[src/rtl/uart_tx_pkg.sv]
// Shared types and constants for the 16-bit-bus UART transmitter.
package uart_tx_pkg;

    typedef enum logic [2:0] {
        StIdle,
        StStart,
        StData,
        StParity,
        StStop
    } tx_state_e;

    localparam int unsigned DefaultBaudDiv = 2604;

    localparam logic [2:0] AddrData   = 3'd0;
    localparam logic [2:0] AddrStatus = 3'd2;
    localparam logic [2:0] AddrCtrl   = 3'd4;

    localparam int unsigned StatBusyBit  = 0;
    localparam int unsigned StatFullBit  = 1;
    localparam int unsigned StatEmptyBit = 2;
    localparam int unsigned StatCountLsb = 3;
    localparam int unsigned StatOvfBit   = 6;

    localparam int unsigned CtrlIrqEnBit = 0;
    localparam int unsigned CtrlParEnBit = 1;

    // STATUS only has a 3-bit count field.
    function automatic logic [2:0] sat_count3(input int unsigned cnt);
        logic [2:0] res;
        res = (cnt > 32'd7) ? 3'd7 : cnt[2:0];
        return res;
    endfunction

endpackage

[src/rtl/uart_tx_fifo.sv]
// Byte-wide transmit FIFO with simultaneous push/pop; pushes while full are dropped.
module uart_tx_fifo #(
    parameter int unsigned Depth = 4,
    localparam int unsigned PtrW = $clog2(Depth),
    localparam int unsigned CntW = PtrW + 1
) (
    input  logic            clk_i,
    input  logic            rst_i,
    input  logic            push_i,
    input  logic [7:0]      data_i,
    input  logic            pop_i,
    output logic [7:0]      data_o,
    output logic            full_o,
    output logic            empty_o,
    output logic [CntW-1:0] count_o
);

    logic [7:0]      mem_q [Depth];
    logic [PtrW-1:0] wptr_q, rptr_q;
    logic [CntW-1:0] count_q;
    logic            do_push, do_pop;

    assign full_o  = (count_q == CntW'(Depth));
    assign empty_o = (count_q == '0);
    assign count_o = count_q;
    assign data_o  = mem_q[rptr_q];

    assign do_push = push_i & ~full_o;
    assign do_pop  = pop_i & ~empty_o;

    always_ff @(posedge clk_i or posedge rst_i) begin
        if (rst_i) begin
            wptr_q  <= '0;
            rptr_q  <= '0;
            count_q <= '0;
        end else begin
            if (do_push) wptr_q <= wptr_q + 1'b1;
            if (do_pop)  rptr_q <= rptr_q + 1'b1;
            case ({do_push, do_pop})
                2'b10:   count_q <= count_q + 1'b1;
                2'b01:   count_q <= count_q - 1'b1;
                default: ;
            endcase
        end
    end

    always_ff @(posedge clk_i) begin
        if (do_push) mem_q[wptr_q] <= data_i;
    end

endmodule

[src/rtl/uart_tx16.sv]
// UART transmitter on a 16-bit IO bus: DATA/STATUS/CTRL registers, byte FIFO,
// optional even parity and a level interrupt when the transmitter drains.
module uart_tx16 import uart_tx_pkg::*; #(
    parameter int unsigned BAUD_DIV   = DefaultBaudDiv,
    parameter int unsigned FIFO_DEPTH = 4
) (
    input  logic        clock,
    input  logic        reset,
    input  logic        uartctrl,
    input  logic        iowrite,
    input  logic        ioread,
    input  logic [2:0]  address,
    input  logic [15:0] wdata,
    output logic [15:0] rdata,
    output logic        txd,
    output logic        tx_irq
);

    localparam int unsigned CntW  = $clog2(FIFO_DEPTH) + 1;
    localparam int unsigned BaudW = $clog2(BAUD_DIV);
    localparam logic [BaudW-1:0] BaudMax = BaudW'(BAUD_DIV - 1);

    tx_state_e        state_q;
    logic [BaudW-1:0] baud_q;
    logic [2:0]       bit_q;
    logic [7:0]       shift_q;
    logic             parity_q, par_en_q;
    logic             txd_q, irq_q;
    logic [1:0]       ctrl_q;
    logic             ovf_q;

    logic            wr_data, wr_ctrl, rd_status, bit_end;
    logic            fifo_pop, fifo_full, fifo_empty;
    logic [7:0]      fifo_rdata;
    logic [CntW-1:0] fifo_count;
    logic [15:0]     status;
    logic            unused_wdata;

    assign wr_data   = uartctrl & iowrite & (address == AddrData);
    assign wr_ctrl   = uartctrl & iowrite & (address == AddrCtrl);
    assign rd_status = uartctrl & ioread & (address == AddrStatus);
    assign bit_end   = (baud_q == '0);
    assign unused_wdata = ^wdata[15:8];

    // Pop from idle, or back-to-back at the last cycle of a stop bit.
    assign fifo_pop = ~fifo_empty &
                      ((state_q == StIdle) | ((state_q == StStop) & bit_end));

    uart_tx_fifo #(
        .Depth (FIFO_DEPTH)
    ) u_fifo (
        .clk_i   (clock),
        .rst_i   (reset),
        .push_i  (wr_data),
        .data_i  (wdata[7:0]),
        .pop_i   (fifo_pop),
        .data_o  (fifo_rdata),
        .full_o  (fifo_full),
        .empty_o (fifo_empty),
        .count_o (fifo_count)
    );

    always_ff @(posedge clock or posedge reset) begin
        if (reset) begin
            ctrl_q <= '0;
            ovf_q  <= 1'b0;
        end else begin
            if (wr_ctrl) ctrl_q <= wdata[1:0];
            if (wr_data & fifo_full) ovf_q <= 1'b1;
            else if (rd_status)      ovf_q <= 1'b0;
        end
    end

    always_ff @(posedge clock or posedge reset) begin
        if (reset) begin
            state_q  <= StIdle;
            baud_q   <= '0;
            bit_q    <= '0;
            shift_q  <= '0;
            parity_q <= 1'b0;
            par_en_q <= 1'b0;
            txd_q    <= 1'b1;
            irq_q    <= 1'b0;
        end else begin
            irq_q <= ctrl_q[CtrlIrqEnBit] & fifo_empty & (state_q == StIdle);
            if (state_q != StIdle) baud_q <= bit_end ? BaudMax : baud_q - 1'b1;
            if (bit_end) begin
                unique case (state_q)
                    StIdle: txd_q <= 1'b1;
                    StStart: begin
                        state_q <= StData;
                        bit_q   <= '0;
                        txd_q   <= shift_q[0];
                        shift_q <= {1'b0, shift_q[7:1]};
                    end
                    StData: begin
                        if (bit_q == 3'd7) begin
                            if (par_en_q) begin
                                state_q <= StParity;
                                txd_q   <= parity_q;
                            end else begin
                                state_q <= StStop;
                                txd_q   <= 1'b1;
                            end
                        end else begin
                            bit_q   <= bit_q + 3'd1;
                            txd_q   <= shift_q[0];
                            shift_q <= {1'b0, shift_q[7:1]};
                        end
                    end
                    StParity: begin
                        state_q <= StStop;
                        txd_q   <= 1'b1;
                    end
                    StStop: begin
                        state_q <= StIdle;
                        txd_q   <= 1'b1;
                        baud_q  <= '0;
                    end
                    default: state_q <= StIdle;
                endcase
            end
            // A pop overrides the idle/stop transitions above with a new frame.
            if (fifo_pop) begin
                state_q  <= StStart;
                shift_q  <= fifo_rdata;
                parity_q <= ^fifo_rdata;
                par_en_q <= ctrl_q[CtrlParEnBit];
                txd_q    <= 1'b0;
                baud_q   <= BaudMax;
            end
        end
    end

    always_comb begin
        status = '0;
        status[StatBusyBit]         = (state_q != StIdle);
        status[StatFullBit]         = fifo_full;
        status[StatEmptyBit]        = fifo_empty;
        status[StatCountLsb +: 3]   = sat_count3(32'(fifo_count));
        status[StatOvfBit]          = ovf_q;
    end

    always_comb begin
        rdata = '0;
        if (uartctrl & ioread) begin
            case (address)
                AddrStatus: rdata = status;
                AddrCtrl:   rdata = {14'b0, ctrl_q};
                default:    rdata = '0;
            endcase
        end
    end

    assign txd    = txd_q;
    assign tx_irq = irq_q;

endmodule

[config.mk]
export PLATFORM = asap7
export DESIGN_NAME = uart_tx16
export DESIGN_NICKNAME = d
export VERILOG_FILES = /design/src/rtl/uart_tx_pkg.sv /design/src/rtl/uart_tx_fifo.sv /design/src/rtl/uart_tx16.sv
export SDC_FILE = /design/constraint.sdc
export NUM_CORES = 1
export LEC_CHECK = 0
export ABC_AREA = 1
export ABC_CLOCK_PERIOD_IN_PS = 415
export BUFFER_PORTS_ARGS = -buffer_cell BUFx4_ASAP7_75t_R
export CAP_MARGIN = 20
export CORE_ASPECT_RATIO = 0.5
export CORE_MARGIN = 1.2
export CORE_UTILIZATION = 50
export CORNER = WC
export CTS_CLUSTER_DIAMETER = 30
export DETAILED_ROUTE_END_ITERATION = 8
export PLACE_DENSITY = 0.73
export SETUP_SLACK_MARGIN = 15.0
export SLEW_MARGIN = 20
export SYNTH_ARGS = -nofsm -noshare
export SYNTH_HDL_FRONTEND = slang
export SYNTH_SLANG_ARGS = --single-unit
[constraint.sdc]
# times in ps, capacitances in fF
create_clock -name clock -period 415 [get_ports clock]
set_input_delay 20.75 -clock clock [delete_from_list [all_inputs] [get_ports clock]]
set_output_delay 20.75 -clock clock [all_outputs]
set_load 2 [all_outputs]
[asap7_excerpts/config.mk]
# Some lines of asap7/config.mk
# A value set with ?= is a default, which the design's own settings replace.
export DONT_USE_CELLS          = *x1p*_ASAP7* *xp*_ASAP7*
export DONT_USE_CELLS          += SDF* ICG*
export IO_PLACER_H             ?= M4
export IO_PLACER_V             ?= M5
export MIN_ROUTING_LAYER       ?= M2
export MIN_CLK_ROUTING_LAYER   ?= M4
export MAX_ROUTING_LAYER       ?= M7
[asap7_excerpts/tech.lef]
# Some lines of asap7/lef/asap7_tech_1x_201209.lef
LAYER M2
  TYPE ROUTING ;
  DIRECTION HORIZONTAL ;
  WIDTH 0.018 ;
  PITCH 0.045 0.036 ;
END M2
LAYER M3
  TYPE ROUTING ;
  DIRECTION VERTICAL ;
  PITCH 0.036 ;
  WIDTH 0.018 ;
END M3
LAYER M4
  TYPE ROUTING ;
  DIRECTION HORIZONTAL ;
  PITCH 0.048 ;
  WIDTH 0.024 ;
END M4
LAYER M5
  TYPE ROUTING ;
  DIRECTION VERTICAL ;
  PITCH 0.048 ;
  WIDTH 0.024 ;
END M5
LAYER M6
  TYPE ROUTING ;
  DIRECTION HORIZONTAL ;
  PITCH 0.064 ;
  WIDTH 0.032 ;
END M6
LAYER M7
  TYPE ROUTING ;
  DIRECTION VERTICAL ;
  PITCH 0.064 ;
  WIDTH 0.032 ;
  TYPE ROUTING ;
  DIRECTION VERTICAL ;
END M7
# Some lines of asap7/lef/asap7sc7p5t_28_R_1x_220121a.lef
SITE asap7sc7p5t
  CLASS CORE ;
  SIZE 0.054 BY 0.270 ;
END asap7sc7p5t
[asap7_excerpts/setRC.tcl]
# Some lines of asap7/setRC.tcl
# Resistance in kohm and capacitance in fF, per um of wire. Final timing uses extracted values instead.
set_layer_rc -layer M2 -resistance 4.62311E-02 -capacitance 1.84542E-01
set_layer_rc -layer M3 -resistance 3.63251E-02 -capacitance 1.53955E-01
set_layer_rc -layer M4 -resistance 2.03083E-02 -capacitance 1.89434E-01
set_layer_rc -layer M5 -resistance 1.93005E-02 -capacitance 1.71593E-01
set_layer_rc -layer M6 -resistance 1.18619E-02 -capacitance 1.76146E-01
set_layer_rc -layer M7 -resistance 1.25311E-02 -capacitance 1.47030E-01
set_wire_rc -signal -resistance 3.23151E-02 -capacitance 1.73323E-01
set_wire_rc -clock -resistance 5.13971E-02 -capacitance 1.44549E-01
[asap7_excerpts/cells.lib]
/* An excerpt, not the whole library; the values are those that the flow read. It holds, for a
   selection of cell families, the type with the most total area after synthesis of run 1. It also
   covers part of the worst setup path after synthesis of run 1. Some of that path's arcs have their
   delay table, with only the index points near the path's slews and loads. All files have the units
   and conditions of the first. Everything else is left out. */
/* asap7/lib/NLDM/asap7sc7p5t_AO_RVT_SS_nldm_211120.lib.gz */
library (asap7sc7p5t_AO_RVT_SS_nldm_211120) {
  delay_model : table_lookup;
  capacitive_load_unit (1,ff);
  leakage_power_unit : "1pW";
  time_unit : "1ps";
  voltage_unit : "1V";
  nom_temperature : 100;
  nom_voltage : 0.63;
  operating_conditions (PVT_0P63V_100C) {
    process : 1;
    temperature : 100;
    voltage : 0.63;
  }
  lu_table_template (delay_template_7x7_x1) {
    variable_1 : input_net_transition;
    variable_2 : total_output_net_capacitance;
  }
  cell (AOI21x1_ASAP7_75t_R) {
    area : 0.11664;
    pin (Y) {
      direction : output;
      function : "(!A1 * !B) + (!A2 * !B)";
      timing () {
        related_pin : "A2";
        timing_sense : negative_unate;
        timing_type : combinational;
        cell_fall (delay_template_7x7_x1) {
          index_1 ("40, 80");
          index_2 ("5.76, 11.52");
          values ( \
            "42.3561, 67.3066", \
            "52.5828, 78.2096" \
          );
        }
      }
    }
    pin (A1) {
      direction : input;
      capacitance : 1.02945;
    }
    pin (A2) {
      direction : input;
      capacitance : 0.885352;
    }
    pin (B) {
      direction : input;
      capacitance : 1.06635;
    }
  }
}
/* asap7/lib/NLDM/asap7sc7p5t_INVBUF_RVT_SS_nldm_220122.lib.gz */
library (asap7sc7p5t_INVBUF_RVT_SS_nldm_211120) {
  lu_table_template (delay_template_7x7_x1) {
    variable_1 : input_net_transition;
    variable_2 : total_output_net_capacitance;
  }
  cell (INVx3_ASAP7_75t_R) {
    area : 0.0729;
    pin (Y) {
      direction : output;
      function : "!A";
      timing () {
        related_pin : "A";
        timing_sense : negative_unate;
        timing_type : combinational;
        cell_fall (delay_template_7x7_x1) {
          index_1 ("20, 40");
          index_2 ("2.88, 5.76");
          values ( \
            "14.3869, 19.3142", \
            "19.5175, 26.2252" \
          );
        }
      }
    }
    pin (A) {
      direction : input;
      capacitance : 1.64217;
    }
  }
}
/* asap7/lib/NLDM/asap7sc7p5t_OA_RVT_SS_nldm_211120.lib.gz */
library (asap7sc7p5t_OA_RVT_SS_nldm_211120) {
  cell (OAI21x1_ASAP7_75t_R) {
    area : 0.11664;
    leakage_power () {
      value : 1909.21;
    }
    pin (Y) {
      direction : output;
      function : "(!A1 * !A2) + (!B)";
    }
    pin (A1) {
      direction : input;
      capacitance : 1.02824;
    }
    pin (A2) {
      direction : input;
      capacitance : 0.874367;
    }
    pin (B) {
      direction : input;
      capacitance : 1.16756;
    }
  }
}
/* asap7/lib/NLDM/asap7sc7p5t_SEQ_RVT_SS_nldm_220123.lib */
library (asap7sc7p5t_SEQ_RVT_SS_nldm_220123) {
  cell (DFFASRHQNx1_ASAP7_75t_R) {
    area : 0.37908;
    leakage_power () {
      value : 4004.39;
    }
    pin (QN) {
      direction : output;
      function : "IQN";
    }
    pin (CLK) {
      direction : input;
      capacitance : 0.433982;
    }
    pin (D) {
      direction : input;
      capacitance : 0.527811;
    }
    pin (RESETN) {
      direction : input;
      capacitance : 0.704025;
    }
    pin (SETN) {
      direction : input;
      capacitance : 1.02641;
    }
    ff (IQN,IQNN) {
      clear : "!SETN";
      clocked_on : "CLK";
      next_state : "!D";
      preset : "!RESETN";
    }
  }
}
/* asap7/lib/NLDM/asap7sc7p5t_SIMPLE_RVT_SS_nldm_211120.lib.gz */
library (asap7sc7p5t_SIMPLE_RVT_SS_nldm_211120) {
  lu_table_template (delay_template_7x7_x1) {
    variable_1 : input_net_transition;
    variable_2 : total_output_net_capacitance;
  }
  cell (NAND2x1_ASAP7_75t_R) {
    area : 0.08748;
    leakage_power () {
      value : 1019.9;
    }
    pin (Y) {
      direction : output;
      function : "(!A) + (!B)";
    }
    pin (A) {
      direction : input;
      capacitance : 0.924899;
    }
    pin (B) {
      direction : input;
      capacitance : 0.924444;
    }
  }
  cell (NAND2x2_ASAP7_75t_R) {
    area : 0.1458;
    pin (Y) {
      direction : output;
      function : "(!A) + (!B)";
      timing () {
        related_pin : "B";
        timing_sense : negative_unate;
        timing_type : combinational;
        cell_rise (delay_template_7x7_x1) {
          index_1 ("20, 40, 80, 160");
          index_2 ("1.44, 2.88, 5.76");
          values ( \
            "17.7064, 22.496, 32.0957", \
            "23.2688, 29.5775, 39.4848", \
            "31.0298, 39.5017, 52.8463", \
            "41.5587, 53.3511, 71.7059" \
          );
        }
      }
    }
    pin (A) {
      direction : input;
      capacitance : 1.79122;
    }
    pin (B) {
      direction : input;
      capacitance : 1.91095;
    }
  }
  cell (NOR2x1_ASAP7_75t_R) {
    area : 0.08748;
    leakage_power () {
      value : 1352.53;
    }
    pin (Y) {
      direction : output;
      function : "(!A * !B)";
    }
    pin (A) {
      direction : input;
      capacitance : 0.940205;
    }
    pin (B) {
      direction : input;
      capacitance : 0.955654;
    }
  }
  cell (NOR2x2_ASAP7_75t_R) {
    area : 0.1458;
    pin (Y) {
      direction : output;
      function : "(!A * !B)";
      timing () {
        related_pin : "A";
        timing_sense : negative_unate;
        timing_type : combinational;
        cell_fall (delay_template_7x7_x1) {
          index_1 ("20, 40");
          index_2 ("1.44, 2.88, 5.76, 11.52");
          values ( \
            "17.3394, 21.0261, 28.1682, 42.2903", \
            "23.4837, 28.217, 35.8655, 49.7861" \
          );
        }
      }
    }
    pin (A) {
      direction : input;
      capacitance : 1.81013;
    }
    pin (B) {
      direction : input;
      capacitance : 1.92722;
    }
  }
}
Cells and area after synthesis of run 1, for the excerpt's cell types --
Instances and area:
- DFFASRHQNx1 | number 40, area of all instances 15.163 um2
- NOR2x1 | number 71, area of all instances 6.211 um2
- OAI21x1 | number 30, area of all instances 3.499 um2
- NAND2x1 | number 37, area of all instances 3.237 um2
- NAND2x2 | number 6, area of all instances 0.875 um2
- AOI21x1 | number 6, area of all instances 0.700 um2
- NOR2x2 | number 3, area of all instances 0.437 um2
- INVx3 | number 3, area of all instances 0.219 um2
- other types (32) | number 228, area of all instances 27.498 um2
- all cells | number 424, area of all instances 57.839 um2

Cell delays on the worst setup path before layout of run 1 --
OpenSTA, ideal clock, no wires.
Launch: path kind reg-to-reg, clock arrival at the launching flip-flop 0.0 ps
Arc by arc:
- DFFASRHQNx1 | arc CLK -> QN, edges rise -> fall, input slew 0.0 ps, fanout 4, load capacitance 4.16 fF, arc delay 111.2 ps
- NAND2x2 | arc A -> Y, edges fall -> rise, input slew 72.1 ps, fanout 1, load capacitance 1.76 fF, arc delay 35.9 ps
- NOR2x2 | arc A -> Y, edges rise -> fall, input slew 38.4 ps, fanout 4, load capacitance 4.78 fF, arc delay 32.7 ps
- NAND3x2 | arc B -> Y, edges fall -> rise, input slew 35.9 ps, fanout 6, load capacitance 4.85 fF, arc delay 40.3 ps
- AOI21x1 | arc A2 -> Y, edges rise -> fall, input slew 56.3 ps, fanout 7, load capacitance 6.67 fF, arc delay 50.5 ps
- NAND2x2 | arc B -> Y, edges fall -> rise, input slew 74.7 ps, fanout 3, load capacitance 4.67 fF, arc delay 46.2 ps
- BUFx6f | arc A -> Y, edges rise -> rise, input slew 54.0 ps, fanout 10, load capacitance 7.48 fF, arc delay 41.8 ps
- AND2x4 | arc B -> Y, edges rise -> rise, input slew 25.0 ps, fanout 5, load capacitance 3.74 fF, arc delay 34.9 ps
- INVx3 | arc A -> Y, edges rise -> fall, input slew 21.6 ps, fanout 4, load capacitance 3.49 fF, arc delay 15.9 ps
- OAI21x1 | arc A2 -> Y, edges fall -> rise, input slew 16.7 ps, fanout 1, load capacitance 0.53 fF, arc delay 16.8 ps
End of the path: arrival time 426.2 ps, required time 376.2 ps, setup slack -50.1 ps

==> PnR_summary.wiki, run 1 <==
{| class="wikitable"
! Metric !! Value
|-
| Outcome || finished with violations
|-
| Violated checks || negative setup slack
|-
| Total iterations of the first detailed-routing run || 3
|-
| Reg2reg setup slack || -14 ps
|-
| Starting density of the core || 52.5%
|-
| Die extent in x || between 15 and 20 um
|-
| Power per standard cell area || roughly 13000 nW/um^2
|-
| Kind of critical path || register to register
|-
| Part of the cycle the worst path needs || 103%
|-
| Maximum operating frequency || roughly 2300 MHz
|-
| Number of placed instances, taps included || 582
|-
| Final clock skew || 6.49 ps
|-
| Transition time at the pin with the least slew margin || 137 ps
|-
| Area growth from synthesis to layout || 35.4%
|-
| VDD IR max || 4.95 mV
|-
| Cell Rows || 27
|-
| DRC viols || 0
|-
| Crit path setup slack, layout || -14.2 ps
|-
| Cell types with the largest area share after synthesis || DFFASRHQNx1_ASAP7_75t_R, DFFHQNx1_ASAP7_75t_R, NOR2x1_ASAP7_75t_R, OAI21x1_ASAP7_75t_R, NAND2x1_ASAP7_75t_R
|-
| Maximum fanout along the worst path || 7
|-
| PortBufs || 24
|-
| Sum of overflow across all layers after global routing || 0
|-
| Root buf cell || BUFx4_ASAP7_75t_R
|-
| Worst slew slack as a fraction of its limit || 57.3%
|-
| Max-capacitance violation count || 0
|-
| Ys Warns || 1
|-
| DRC marker count from the first detailed-route iteration || 49
|-
| Clock tree from TritonCTS || done
|-
| Cell type with the highest aggregate area in the netlist || DFFASRHQNx1_ASAP7_75t_R
|-
| Number of clock buffers inserted by TritonCTS || 9
|-
| Data arrival, critical path || 493 ps
|-
| Share of the core filled with cells || 71.1%
|-
| Die boundary height || 10.0 um
|-
| Insertion delay to the later sink of the worst-skew pair || around 92 ps
|-
| Setup TNS after final layout || -31.3 ps
|-
| Synth top area share || 26.2%
|-
| Critical Path Source Type || register
|-
| Clock sinks || 72
|-
| Final weighted congestion of routability-driven global placement || 0.549
|-
| CP required || 479 ps
|-
| Post-synth top flop || DFFASRHQNx1_ASAP7_75t_R
|-
| First-pass GRT wire length || 1.73 mm
|-
| Placed wire-length estimate after detailed placement || slightly above 700 um
|-
| Count of placed standard cells in the final layout, fillers left out || 668
|-
| Mapped cell area || 57.8 sq um
|-
| Area of the die || 176 sq um
|-
| Ys async rst share || 55.6%
|-
| Max Transition Viols Final || 0
|-
| Vias per cell || 6.29
|-
| Library cells used by synthesis || 40
|-
| Cell leakage power || 0.992 uW
|-
| Via count of the first global-routing pass || roughly 3.8k
|-
| Maximum clock insertion buffer count || 2
|-
| Share of final-layout standard cells stronger than drive strength 1 || 47.6%
|-
| Final net count || 633
|-
| Area of the placeable core || ~110 sq um
|-
| Wirelength, routed || 1.12 mm
|-
| DR vias || 4200
|-
| Setup repair after global routing missed its margin || true
|-
| Yosys reg bits || 72
|-
| Average instance area after synthesis || 0.136 sq um
|-
| Residual antenna-violating net count after detailed routing || 0
|-
| Final-report setup violation count || 9
|-
| WL per Instance || 1.67 um
|-
| Largest net degree at the start of global routing || 29
|-
| I/O pin cnt || 42
|-
| Global-route usage over all layers || 7.55%
|-
| Total inserted antenna cells || 0
|-
| Total power consumption of the routed design || ~1000 uW
|-
| Endpoint kind of the worst setup timing path || register
|-
| Number of instances in the synthesized netlist || 424
|-
| Number of endpoints with negative hold slack in the final report || 0
|-
| Worst hold path type || input port to register
|-
| Reg clk slew, reported paths || 38 ps
|-
| Sequential cell area fraction in the yosys report || 42.3%
|-
| Level count of the clock H-tree || 3
|-
| Worst hold margin || 4.49 ps
|-
| Post-layout min period || 429 ps
|}
worst max-delay path: stages, from the launching register on:
cell and delay (ps):
DFFASRHQNx1_ASAP7_75t_R 98, BUFx6f_ASAP7_75t_R 47, BUFx6f_ASAP7_75t_R 35, OAI21x1_ASAP7_75t_R 21, NOR2x1_ASAP7_75t_R 26, NOR2x1_ASAP7_75t_R 24
XOR2x2_ASAP7_75t_R 45, XOR2x2_ASAP7_75t_R 44, XOR2x1_ASAP7_75t_R 40, OAI21x1_ASAP7_75t_R 19
layout by cell type (no fill, tap or decap), types with 2 or more instances in the layout:
cell type                 n
BUFx2_ASAP7_75t_R        90
NOR2x1_ASAP7_75t_R       49
DFFASRHQNx1_ASAP7_75t_R  40
TIEHIx1_ASAP7_75t_R      40
AO21x1_ASAP7_75t_R       34
DFFHQNx1_ASAP7_75t_R     32
BUFx4_ASAP7_75t_R        31
OAI21x1_ASAP7_75t_R      30
INVx1_ASAP7_75t_R        26
NAND2x1_ASAP7_75t_R      25
NOR2x2_ASAP7_75t_R       25
OA21x2_ASAP7_75t_R       23
BUFx6f_ASAP7_75t_R       20
NAND2x2_ASAP7_75t_R      18
BUFx3_ASAP7_75t_R        18
XOR2x2_ASAP7_75t_R       13
AND2x2_ASAP7_75t_R       11
AND3x1_ASAP7_75t_R       10
INVx3_ASAP7_75t_R         9
TIELOx1_ASAP7_75t_R       9
INVx2_ASAP7_75t_R         7
AOI21x1_ASAP7_75t_R       6
OR3x1_ASAP7_75t_R         6
AND2x4_ASAP7_75t_R        4
AOI22x1_ASAP7_75t_R       4
BUFx12f_ASAP7_75t_R       4
AO21x2_ASAP7_75t_R        3
AO32x1_ASAP7_75t_R        3
NAND3x2_ASAP7_75t_R       2
OAI22x1_ASAP7_75t_R       2
AND3x4_ASAP7_75t_R        2
XNOR2x2_ASAP7_75t_R       2
synthesized netlist by cell type, types with 3 or more instances:
| cell | n |
|---|---|
| INVx1_ASAP7_75t_R | 36 |
| NAND2x1_ASAP7_75t_R | 37 |
| DFFASRHQNx1_ASAP7_75t_R | 40 |
| INVx3_ASAP7_75t_R | 3 |
| AO21x1_ASAP7_75t_R | 34 |
| NOR2x2_ASAP7_75t_R | 3 |
| NOR2x1_ASAP7_75t_R | 71 |
| AOI21x1_ASAP7_75t_R | 6 |
| AND3x1_ASAP7_75t_R | 13 |
| AO21x2_ASAP7_75t_R | 3 |
| AOI22x1_ASAP7_75t_R | 4 |
| AND2x2_ASAP7_75t_R | 14 |
| NAND2x2_ASAP7_75t_R | 6 |
| OA21x2_ASAP7_75t_R | 23 |
| BUFx4f_ASAP7_75t_R | 3 |
| BUFx2_ASAP7_75t_R | 16 |
| DFFHQNx1_ASAP7_75t_R | 32 |
| BUFx3_ASAP7_75t_R | 5 |
| OR3x1_ASAP7_75t_R | 6 |
| XOR2x2_ASAP7_75t_R | 13 |
| AO32x1_ASAP7_75t_R | 3 |
| OAI21x1_ASAP7_75t_R | 30 |
| BUFx6f_ASAP7_75t_R | 3 |
cell families (layout without fill, tap and decap cells):
| kind of cell | after synthesis | in the layout | synth area share (%) |
|---|---|---|---|
| flip-flops | 72 | 72 | 42.3 |
| AND/OR/NAND/NOR | 155 | 155 | 25.0 |
| AO/OA/AOI/OAI | 110 | 110 | 20.4 |
| buffers and inverters | 69 | 212 | 7.59 |
| XOR/XNOR | 16 | 16 | 4.46 |
| other | 2 | 49 | 0.151 |
registers in the layout (all words and copies together) (netlist names), 2 cells and up:
name and count:
baud_q 12, bit_q 3, ctrl_q 2, shift_q 8, state_q 3, u_fifo.count_o 3, u_fifo.mem_q 32, u_fifo.rptr_q 2
u_fifo.wptr_q 2
through the flow:
stage	cell area (sq um)	setup slack (ps)
4_1_cts	74.6	-9.49
5_1_grt	78.3	-26.3
3_5_place_dp	67.4	-15.9
3_3_place_gp	67.4	-13.7
6_report	78.3	-14.2
2_1_floorplan	61.7	-47.3
where the power goes:
part	leakage [uW]	total (uW)	switching [uW]	internal, uW
Combinational	0.758	609	288	320
Clock	0.0355	123	58.1	65.2
Sequential	0.198	303	54.8	248
cell type report:
| cell class | count | area [sq um] |
|---|---|---|
| sequential | 72 | 24.5 |
| timing repair inverter | 1 | 0.117 |
| tie | 49 | 2.14 |
| clock buffer | 13 | 1.74 |
| clock inverter | 3 | 0.248 |
| fill | 522 | 31.9 |
| inverter | 42 | 2.33 |
| timing repair buffer | 153 | 14.3 |
| multi-input combinational | 281 | 31.4 |
| tap | 54 | 1.57 |
repair_timing:
action | in CTS | in global routing
pin swaps | 24 | 17
gates resized for setup | 38 | 46
setup buffers | 27 | 16
hold buffers | 21 | 1
hold endpoints to repair | 46 | 2
setup endpoints to repair | 53 | 68
cloned | 2 | 4
worst paths after layout:
check,startpoint,endpoint,depth (start not counted)
max in group asynchronous,reset,u_fifo.count_o[2]$_DFFE_PP0P_,5
hold / removal,wdata[0],u_fifo.mem_q[3][0]$_DFFE_PP_,3
setup reg to reg,u_fifo.rptr_q[1]$_DFFE_PP0P_,parity_q$_DFFE_PP0P_,9
min in group asynchronous,reset,baud_q[11]$_DFF_PP0_,4
hold reg to reg,shift_q[0]$_DFFE_PP0P_,shift_q[0]$_DFFE_PP0P_,1
setup / recovery,u_fifo.rptr_q[1]$_DFFE_PP0P_,parity_q$_DFFE_PP0P_,9
layer usage:
metal / part of all wire, % / wire [um] / GRT usage (%) / up-vias
M1: - / - / - / 1676
M2: 40 / 441 / 17.5 / 2299
M3: 49 / 545 / 15.0 / 199
M4: 9.0 / 100 / 2.38 / 26
M5: 2.5 / 28 / 1.77 / 0
M6: 0 / 0 / 0 / 0
M7: 0 / 0 / 0 / -
Power figures use the tool's default switching activity.
==> run 2: changes to the inputs <==
--- a/config.mk
+++ b/config.mk
@@ -6,8 +6,7 @@
 export NUM_CORES = 1
 export LEC_CHECK = 0
 export ABC_AREA = 1
-export ABC_CLOCK_PERIOD_IN_PS = 415
-export BUFFER_PORTS_ARGS = -buffer_cell BUFx4_ASAP7_75t_R
+export ABC_CLOCK_PERIOD_IN_PS = 510
 export CAP_MARGIN = 20
 export CORE_ASPECT_RATIO = 0.5
 export CORE_MARGIN = 1.2
@@ -15,7 +14,8 @@
 export CORNER = WC
 export CTS_CLUSTER_DIAMETER = 30
 export DETAILED_ROUTE_END_ITERATION = 8
-export PLACE_DENSITY = 0.73
+export DONT_BUFFER_PORTS = 1
+export PLACE_DENSITY = 0.68
 export SETUP_SLACK_MARGIN = 15.0
 export SLEW_MARGIN = 20
 export SYNTH_ARGS = -nofsm -noshare
==> constraint.sdc (replaced) <==
# times in ps, capacitances in fF
create_clock -name clock -period 510 [get_ports clock]
set_input_delay 25.5 -clock clock [delete_from_list [all_inputs] [get_ports clock]]
set_output_delay 25.5 -clock clock [all_outputs]
set_load 2 [all_outputs]
==> PnR_summary.wiki, run 2 (synthesis results as in run 1) <==
{| class="wikitable"
! Metric !! Value
|-
| Critical Path, Cell by Cell || NAND2x1 -> NOR2x1 -> INVx1 -> NAND2x2 -> INVx3 -> AND3x1 -> BUFx4f -> NOR2x1 -> AO21x1 -> BUFx2 (was BUFx6f -> BUFx6f -> OAI21x1 -> NOR2x1 -> NOR2x1 -> XOR2x2 -> XOR2x2 -> XOR2x1 -> OAI21x1)
|-
| DR vias || 3662 (was 4200)
|-
| Worst hold path type || input port to register (unchanged)
|-
| Max Transition Viols Final || 0 (unchanged)
|-
| Outcome || completed (was finished with violations)
|-
| Final-report setup violation count || 0 (was 9)
|-
| Power per standard cell area || 10900 nW/um^2 (was 13200 nW/um^2)
|-
| Wire length on M2 || 404 um (was 441 um)
|-
| Wirelength, routed || 947 um (was 1.12 mm)
|-
| Global-route usage over all layers || 7.05% (was 7.55%)
|-
| Number of placed instances, taps included || 511 (was 582)
|-
| Clock tree from TritonCTS || done (unchanged)
|-
| Maximum operating frequency || 2120 MHz (was 2330 MHz)
|-
| Cell leakage power || 0.681 uW (was 0.992 uW)
|-
| Area growth from synthesis to layout || 14.2% (was 35.4%)
|-
| Level count of the clock H-tree || 3 (unchanged)
|-
| VDD IR max || 3.24 mV (was 4.95 mV)
|-
| Top register by number of flip-flops || u_fifo.mem_q (unchanged)
|-
| Insertion delay to the later sink of the worst-skew pair || 94 ps (was 92 ps)
|-
| Crit path setup slack, layout || 37.7 ps (was -14.2 ps)
|-
| First-pass GRT wire length || 1.59 mm (was 1.73 mm)
|-
| Reg2reg path depth || 10 (was 9)
|-
| Residual antenna-violating net count after detailed routing || 0 (unchanged)
|-
| Die extent in x || 17.6 um (unchanged)
|-
| Number of endpoints with negative hold slack in the final report || 0 (unchanged)
|-
| Post-Place Worst Slack || 36.0 ps (was -15.9 ps)
|-
| Final clock skew || 7.24 ps (was 6.49 ps)
|-
| Maximum fanout along the worst path || 17 (was 7)
|-
| Worst slew slack as a fraction of its limit || 40.6% (was 57.3%)
|-
| Die boundary height || 10.0 um (unchanged)
|-
| Share of final-layout standard cells stronger than drive strength 1 || 30.0% (was 47.6%)
|-
| Most used cell, CP || NOR2x1_ASAP7_75t_R
|-
| Share of the core filled with cells || 59.9% (was 71.1%)
|-
| Transition time at the pin with the least slew margin || 190 ps (was 137 ps)
|-
| Total iterations of the first detailed-routing run || 4 (was 3)
|-
| Delay of the slowest critical-path stage || 111 ps (was 98 ps)
|-
| Capture instance of the worst register-to-register path || u_fifo.mem_q[1][6]$_DFFE_PP_ (was parity_q$_DFFE_PP0P_)
|-
| DRC viols || 0 (unchanged)
|-
| Sum of overflow across all layers after global routing || 0 (unchanged)
|-
| I/O pin cnt || 42 (unchanged)
|-
| Count of placed standard cells in the final layout, fillers left out || 581 (was 668)
|-
| Data arrival, critical path || 564 ps (was 493 ps)
|-
| Endpoint kind of the worst setup timing path || register (unchanged)
|-
| DRC marker count from the first detailed-route iteration || 83 (was 49)
|-
| Total inserted antenna cells || 0 (unchanged)
|-
| Max-capacitance violation count || 0 (unchanged)
|-
| Setup repair after global routing missed its margin || false (was true)
|-
| Via count of the first global-routing pass || 3537 (was 3842)
|-
| Worst hold margin || 7.18 ps (was 4.49 ps)
|-
| Reg clk slew, reported paths || 35 ps (was 38 ps)
|-
| Number of clock buffers inserted by TritonCTS || 9 (unchanged)
|-
| Final net count || 546 (was 633)
|-
| Placed wire-length estimate after detailed placement || 652 um (was 718 um)
|-
| Slowest stage cell, crit path || DFFASRHQNx1_ASAP7_75t_R (unchanged)
|-
| Max FFs per register || 32 (unchanged)
|-
| Starting density of the core || 52.5% (unchanged)
|-
| Post-layout min period || 472 ps (was 429 ps)
|-
| WL per Instance || 1.63 um (was 1.67 um)
|-
| Vias per cell || 6.30 (was 6.29)
|-
| Part of the cycle the worst path needs || 92.6% (was 103%)
|-
| CP required || 601 ps (was 479 ps)
|-
| Clock sinks || 72 (unchanged)
|-
| Critical Path Source Type || register (unchanged)
|-
| Kind of critical path || register to register (unchanged)
|-
| Area of the placeable core || 110 sq um (unchanged)
|-
| Largest net degree at the start of global routing || 29 (unchanged)
|-
| Maximum clock insertion buffer count || 2 (unchanged)
|-
| Final weighted congestion of routability-driven global placement || 0.541 (was 0.549)
|-
| Cell Rows || 27 (unchanged)
|-
| Most common library cell in the layout ignoring fill and taps || NOR2x1_ASAP7_75t_R (was BUFx2_ASAP7_75t_R)
|-
| M4 layer wire length in the routed design || 74 um (was 100 um)
|-
| Top cell family by delay on the critical path || simple AND/OR/NAND/NOR gates (was XOR/XNOR gates)
|-
| Area of the die || 176 sq um (unchanged)
|-
| Setup TNS after final layout || 0 ps (was -31.3 ps)
|-
| Reg2reg setup slack || 38 ps (was -14 ps)
|-
| M3 Wirelength || 440 um (was 545 um)
|-
| PortBufs || 0 (was 24)
|-
| WHS Endpoint || ovf_q$_DFFE_PP0P_ (was u_fifo.mem_q[3][0]$_DFFE_PP_)
|-
| Largest regs || u_fifo.mem_q: 32 flops, baud_q: 12 flops, shift_q: 8 flops (unchanged)
|-
| Hold path cells || 3 (unchanged)
|-
| Root buf cell || BUFx4_ASAP7_75t_R (unchanged)
|-
| Top library cells by usage in the layout, fill and taps aside || NOR2x1_ASAP7_75t_R, BUFx2_ASAP7_75t_R, DFFASRHQNx1_ASAP7_75t_R, TIEHIx1_ASAP7_75t_R, NAND2x1_ASAP7_75t_R (was BUFx2_ASAP7_75t_R, NOR2x1_ASAP7_75t_R, DFFASRHQNx1_ASAP7_75t_R, TIEHIx1_ASAP7_75t_R, AO21x1_ASAP7_75t_R)
|-
| Buffers plus inverters on the worst setup path || 4 (was 2)
|-
| FILL cells || 598 (was 522)
|-
| Reg-to-reg critical path startpoint || u_fifo.count_o[0]$_DFFE_PP0P_ (was u_fifo.rptr_q[1]$_DFFE_PP0P_)
|-
| Worst Min Path Start || address[1] (was wdata[0])
|}
[run 2: cell types whose count changed in the layout (fill, tap and decap cells not counted), moves of 15 or more]
cell,previous run,this run
BUFx2_ASAP7_75t_R,90,62
NOR2x1_ASAP7_75t_R,49,71
BUFx6f_ASAP7_75t_R,20,1
BUFx3_ASAP7_75t_R,18,3
NOR2x2_ASAP7_75t_R,25,3
BUFx4_ASAP7_75t_R,31,9
[run 2: routing by layer]
metal	global-route usage, %	part of all wire, %	vias to the layer above
M1	-	-	1503
M2	16.4	43	1996
M3	13.3	46	136
M4	2.74	7.8	27
M5	2.00	2.9	0
M6	0	0	0
M7	0	0	-
[run 2: through the flow]
step / total power [uW] / instance area (sq um)
2_1_floorplan: 581 / 59.9
3_3_place_gp: 604 / 60.2
3_5_place_dp: 606 / 60.2
4_1_cts: 709 / 65.3
5_1_grt: 751 / 66.0
6_report: 718 / 66.0
[run 2: power breakdown]
group          internal [uW]  leakage, uW  switching, uW
Combinational            186        0.451            197
Sequential               202        0.198           38.3
Clock                   46.1       0.0316           47.5
[run 2: timing repair]
item	4_1_cts	5_1_grt
resized for setup	0	2
hold buffers	46	1
setup endpoints to repair	0	12
setup buffers	0	7
endpoints found under the hold margin	64	2
[run 2: worst max path at each step]
stage,start,slack (ps),endpoint,cells after the start
after floorplan,baud_q[3]$_DFF_PP0_,45,shift_q[6]$_DFFE_PP0P_,9
after global placement,baud_q[3]$_DFF_PP0_,40,txd$_DFFE_PP1P_,8
after detailed placement,baud_q[3]$_DFF_PP0_,36,txd$_DFFE_PP1P_,8
after CTS,u_fifo.count_o[0]$_DFFE_PP0P_,32,u_fifo.mem_q[1][6]$_DFFE_PP_,10
after global routing,u_fifo.count_o[0]$_DFFE_PP0P_,17,u_fifo.mem_q[1][6]$_DFFE_PP_,10
final,u_fifo.count_o[0]$_DFFE_PP0P_,38,u_fifo.mem_q[1][6]$_DFFE_PP_,10
[run 2: tightest hold or removal path: stages]
cell	delay (ps)
AND3x1_ASAP7_75t_R	51
INVx1_ASAP7_75t_R	17
AO22x1_ASAP7_75t_R	31
[run 2: final cells by class]
| type | count | area [sq um] | area share, % |
|---|---|---|---|
| clock buffers | 12 | 1.50 | 2.27 |
| repair buffers | 67 | 5.13 | 7.77 |
| multi-input cells | 281 | 28.9 | 43.7 |
| flip-flops and latches | 72 | 24.5 | 37.1 |
| inverters | 42 | 2.01 | 3.05 |
| clock inverters | 4 | 0.321 | 0.486 |
| well taps | 54 | 1.57 | 2.38 |
| tie cells | 49 | 2.14 | 3.25 |
==> run 3: changes to the inputs <==
--- a/config.mk
+++ b/config.mk
@@ -15,6 +15,7 @@
 export CTS_CLUSTER_DIAMETER = 30
 export DETAILED_ROUTE_END_ITERATION = 8
 export DONT_BUFFER_PORTS = 1
+export GPL_TIMING_DRIVEN = 0
 export PLACE_DENSITY = 0.68
 export SETUP_SLACK_MARGIN = 15.0
 export SLEW_MARGIN = 20
==> PnR_summary.wiki, run 3 (synthesis results as in run 1) <==
{| class="wikitable"
! Metric !! Value
|-
| Power per standard cell area || 10900 nW/um^2 (about the same)
|-
| PortBufs || 0 (unchanged)
|-
| Placed wire-length estimate after detailed placement || 716 um (was 652 um)
|-
| Largest net degree at the start of global routing || 23 (was 29)
|-
| Max Transition Viols Final || 0 (unchanged)
|-
| Root buf cell || BUFx4_ASAP7_75t_R (unchanged)
|-
| Top register by number of flip-flops || u_fifo.mem_q (unchanged)
|-
| CP required || 582 ps (was 601 ps)
|-
| First-pass GRT wire length || 1.66 mm (was 1.59 mm)
|-
| Transition time at the pin with the least slew margin || 150 ps (was 190 ps)
|-
| Number of placed instances, taps included || 526 (was 511)
|-
| Reg-to-reg critical path startpoint || u_fifo.count_o[1]$_DFFE_PP0P_ (was u_fifo.count_o[0]$_DFFE_PP0P_)
|-
| Final net count || 555 (was 546)
|-
| Critical path origin || u_fifo.count_o[1]$_DFFE_PP0P_ (was u_fifo.count_o[0]$_DFFE_PP0P_)
|-
| Count of placed standard cells in the final layout, fillers left out || 590 (was 581)
|-
| Part of the cycle the worst path needs || 94.0% (was 92.6%)
|-
| I/O pin cnt || 42 (unchanged)
|-
| Setup TNS after final layout || 0 ps (unchanged)
|-
| Via count of the first global-routing pass || 3562 (was 3537)
|-
| Cell leakage power || 0.731 uW (was 0.681 uW)
|-
| Insertion delay to the later sink of the worst-skew pair || 93 ps (was 94 ps)
|-
| Die boundary height || 10.0 um (unchanged)
|-
| WL per Instance || 1.70 um (was 1.63 um)
|-
| Share of final-layout standard cells stronger than drive strength 1 || 31.5% (was 30.0%)
|-
| Top cell family by delay on the critical path || simple AND/OR/NAND/NOR gates (unchanged)
|-
| Most common library cell in the layout ignoring fill and taps || NOR2x1_ASAP7_75t_R (unchanged)
|-
| FILL cells || 627 (was 598)
|-
| Most used cell, CP || NAND2x1_ASAP7_75t_R (was NOR2x1_ASAP7_75t_R)
|-
| Worst slew slack as a fraction of its limit || 53.0% (was 40.6%)
|-
| Final weighted congestion of routability-driven global placement || 0.535 (was 0.541)
|-
| Residual antenna-violating net count after detailed routing || 0 (unchanged)
|-
| Largest regs || u_fifo.mem_q: 32 flops, baud_q: 12 flops, shift_q: 8 flops (unchanged)
|-
| Clock tree from TritonCTS || done (unchanged)
|-
| DRC viols || 0 (unchanged)
|-
| Vias per cell || 6.32 (was 6.30)
|-
| Delay of the slowest critical-path stage || 110 ps (was 111 ps)
|-
| Reg clk slew, reported paths || 37 ps (was 35 ps)
|-
| Clock sinks || 72 (unchanged)
|-
| Top library cells by usage in the layout, fill and taps aside || NOR2x1_ASAP7_75t_R, BUFx2_ASAP7_75t_R, DFFASRHQNx1_ASAP7_75t_R, TIEHIx1_ASAP7_75t_R, NAND2x1_ASAP7_75t_R (unchanged)
|-
| Area of the placeable core || 110 sq um (unchanged)
|-
| Global-route usage over all layers || 7.44% (was 7.05%)
|-
| Endpoint kind of the worst setup timing path || register (unchanged)
|-
| Wirelength, routed || 1.00 mm (was 947 um)
|-
| Final-report setup violation count || 0 (unchanged)
|-
| Starting density of the core || 52.5% (unchanged)
|-
| Critical Path Source Type || register (unchanged)
|-
| Sum of overflow across all layers after global routing || 0 (unchanged)
|-
| Post-layout min period || 479 ps (was 472 ps)
|-
| Buffers plus inverters on the worst setup path || 3 (was 4)
|-
| Maximum clock insertion buffer count || 2 (unchanged)
|-
| Number of endpoints with negative hold slack in the final report || 0 (unchanged)
|-
| Die extent in x || 17.6 um (unchanged)
|-
| Outcome || completed (unchanged)
|-
| Max FFs per register || 32 (unchanged)
|-
| Total iterations of the first detailed-routing run || 3 (was 4)
|-
| Area growth from synthesis to layout || 16.8% (was 14.2%)
|-
| Slowest stage cell, crit path || DFFASRHQNx1_ASAP7_75t_R (unchanged)
|-
| DRC marker count from the first detailed-route iteration || 78 (was 83)
|-
| Kind of critical path || register to register (unchanged)
|-
| VDD IR max || 3.34 mV (was 3.24 mV)
|-
| Worst Min Path Start || address[1] (unchanged)
|-
| Cell Rows || 27 (unchanged)
|-
| Worst hold path type || input port to register (unchanged)
|-
| Max-capacitance violation count || 0 (unchanged)
|-
| Data arrival, critical path || 551 ps (was 564 ps)
|-
| Area of the die || 176 sq um (unchanged)
|-
| Critical Path, Cell by Cell || NAND2x1 -> NOR2x1 -> INVx1 -> NAND2x2 -> OR3x1 -> BUFx3 -> BUFx2 -> NAND2x1 -> OA21x2 (was NAND2x1 -> NOR2x1 -> INVx1 -> NAND2x2 -> INVx3 -> AND3x1 -> BUFx4f -> NOR2x1 -> AO21x1 -> BUFx2)
|-
| Level count of the clock H-tree || 3 (unchanged)
|-
| Total inserted antenna cells || 0 (unchanged)
|-
| DR vias || 3730 (was 3662)
|-
| Number of clock buffers inserted by TritonCTS || 9 (unchanged)
|-
| Final clock skew || 7.04 ps (was 7.24 ps)
|-
| Setup repair after global routing missed its margin || false (unchanged)
|-
| Maximum operating frequency || 2090 MHz (was 2120 MHz)
|-
| Maximum fanout along the worst path || 10 (was 17)
|}
==> run 3: path summary, 6_finish.rpt <==
| kind | to | slack (ps) | cells past startpoint |
|---|---|---|---|
| min in group asynchronous | u_fifo.wptr_q[0]$_DFFE_PP0P_ | 20 | 5 |
| setup reg to reg | u_fifo.mem_q[3][5]$_DFFE_PP_ | 31 | 9 |
| setup / recovery | u_fifo.mem_q[3][5]$_DFFE_PP_ | 31 | 9 |
| hold reg to reg | shift_q[0]$_DFFE_PP0P_ | 81 | 1 |
| hold / removal | ovf_q$_DFFE_PP0P_ | 10 | 3 |
| max in group asynchronous | txd$_DFFE_PP1P_ | 380 | 5 |
==> run 3: where the power goes <==
part | switching, uW | internal (uW) | leakage [uW]
Sequential | 37.0 | 202 | 0.198
Clock | 48.3 | 59.6 | 0.0398
Combinational | 200 | 185 | 0.493
Total | 286 | 447 | 0.731
==> run 3: area by class of cell <==
type,count,area (sq um),area share [%]
Multi-Input combinational cell,281,28.9,42.8
Sequential cell,72,24.5,36.3
Timing Repair Buffer,50,3.88,5.74
Buffer,26,2.32,3.43
Tie cell,49,2.14,3.17
Inverter,42,2.06,3.04
Clock buffer,12,1.87,2.76
Tap cell,54,1.57,2.33
Clock inverter,4,0.292,0.432
==> run 3: stage by stage <==
| step | instance area, sq um | power, uW | worst slack, ps | util [%] | hold WS [ps] |
|---|---|---|---|---|---|
| after floorplan | 59.9 | 581 | 44.9 | - | 38.2 |
| after global placement | 61.5 | 613 | 12.3 | 55.8 | 38.6 |
| after detailed placement | 61.7 | 617 | 8.67 | 56.0 | 30.4 |
| after CTS | 67.2 | 733 | 15.2 | 60.9 | 0.692 |
| after global routing | 67.5 | 765 | 11.5 | 61.3 | 6.07 |
| final | 67.5 | 734 | 30.5 | 61.3 | 10.5 |
==> run 3: what timing repair did <==
| item | 4_1_cts | 5_1_grt |
|---|---|---|
| hold endpoints to repair | 62 | 3 |
| hold buffers | 38 | 1 |
| setup buffers | 6 | 4 |
| resized for setup | 0 | 3 |
| endpoints found under the setup margin | 9 | 32 |
| pin swaps | 1 | 1 |
==> run 3: per-layer routing <==
metal / routed length (um) / share of wire (%) / up-vias / track usage [%]
M6: 0 / 0 / 0 / 0
M4: 72 / 7.2 / 30 / 2.52
M3: 479 / 48 / 126 / 14.6
M7: 0 / 0 / - / 0
M2: 422 / 42 / 2053 / 16.9
M5: 29 / 2.9 / 0 / 2.10
M1: - / - / 1521 / -
==> run 3: worst register-to-register path: stages (launching register included) <==
cell and delay, ps:
DFFASRHQNx1_ASAP7_75t_R 110, NAND2x1_ASAP7_75t_R 39, NOR2x1_ASAP7_75t_R 30, INVx1_ASAP7_75t_R 38, NAND2x2_ASAP7_75t_R 33, OR3x1_ASAP7_75t_R 50
BUFx3_ASAP7_75t_R 41, BUFx2_ASAP7_75t_R 57, NAND2x1_ASAP7_75t_R 26, OA21x2_ASAP7_75t_R 34
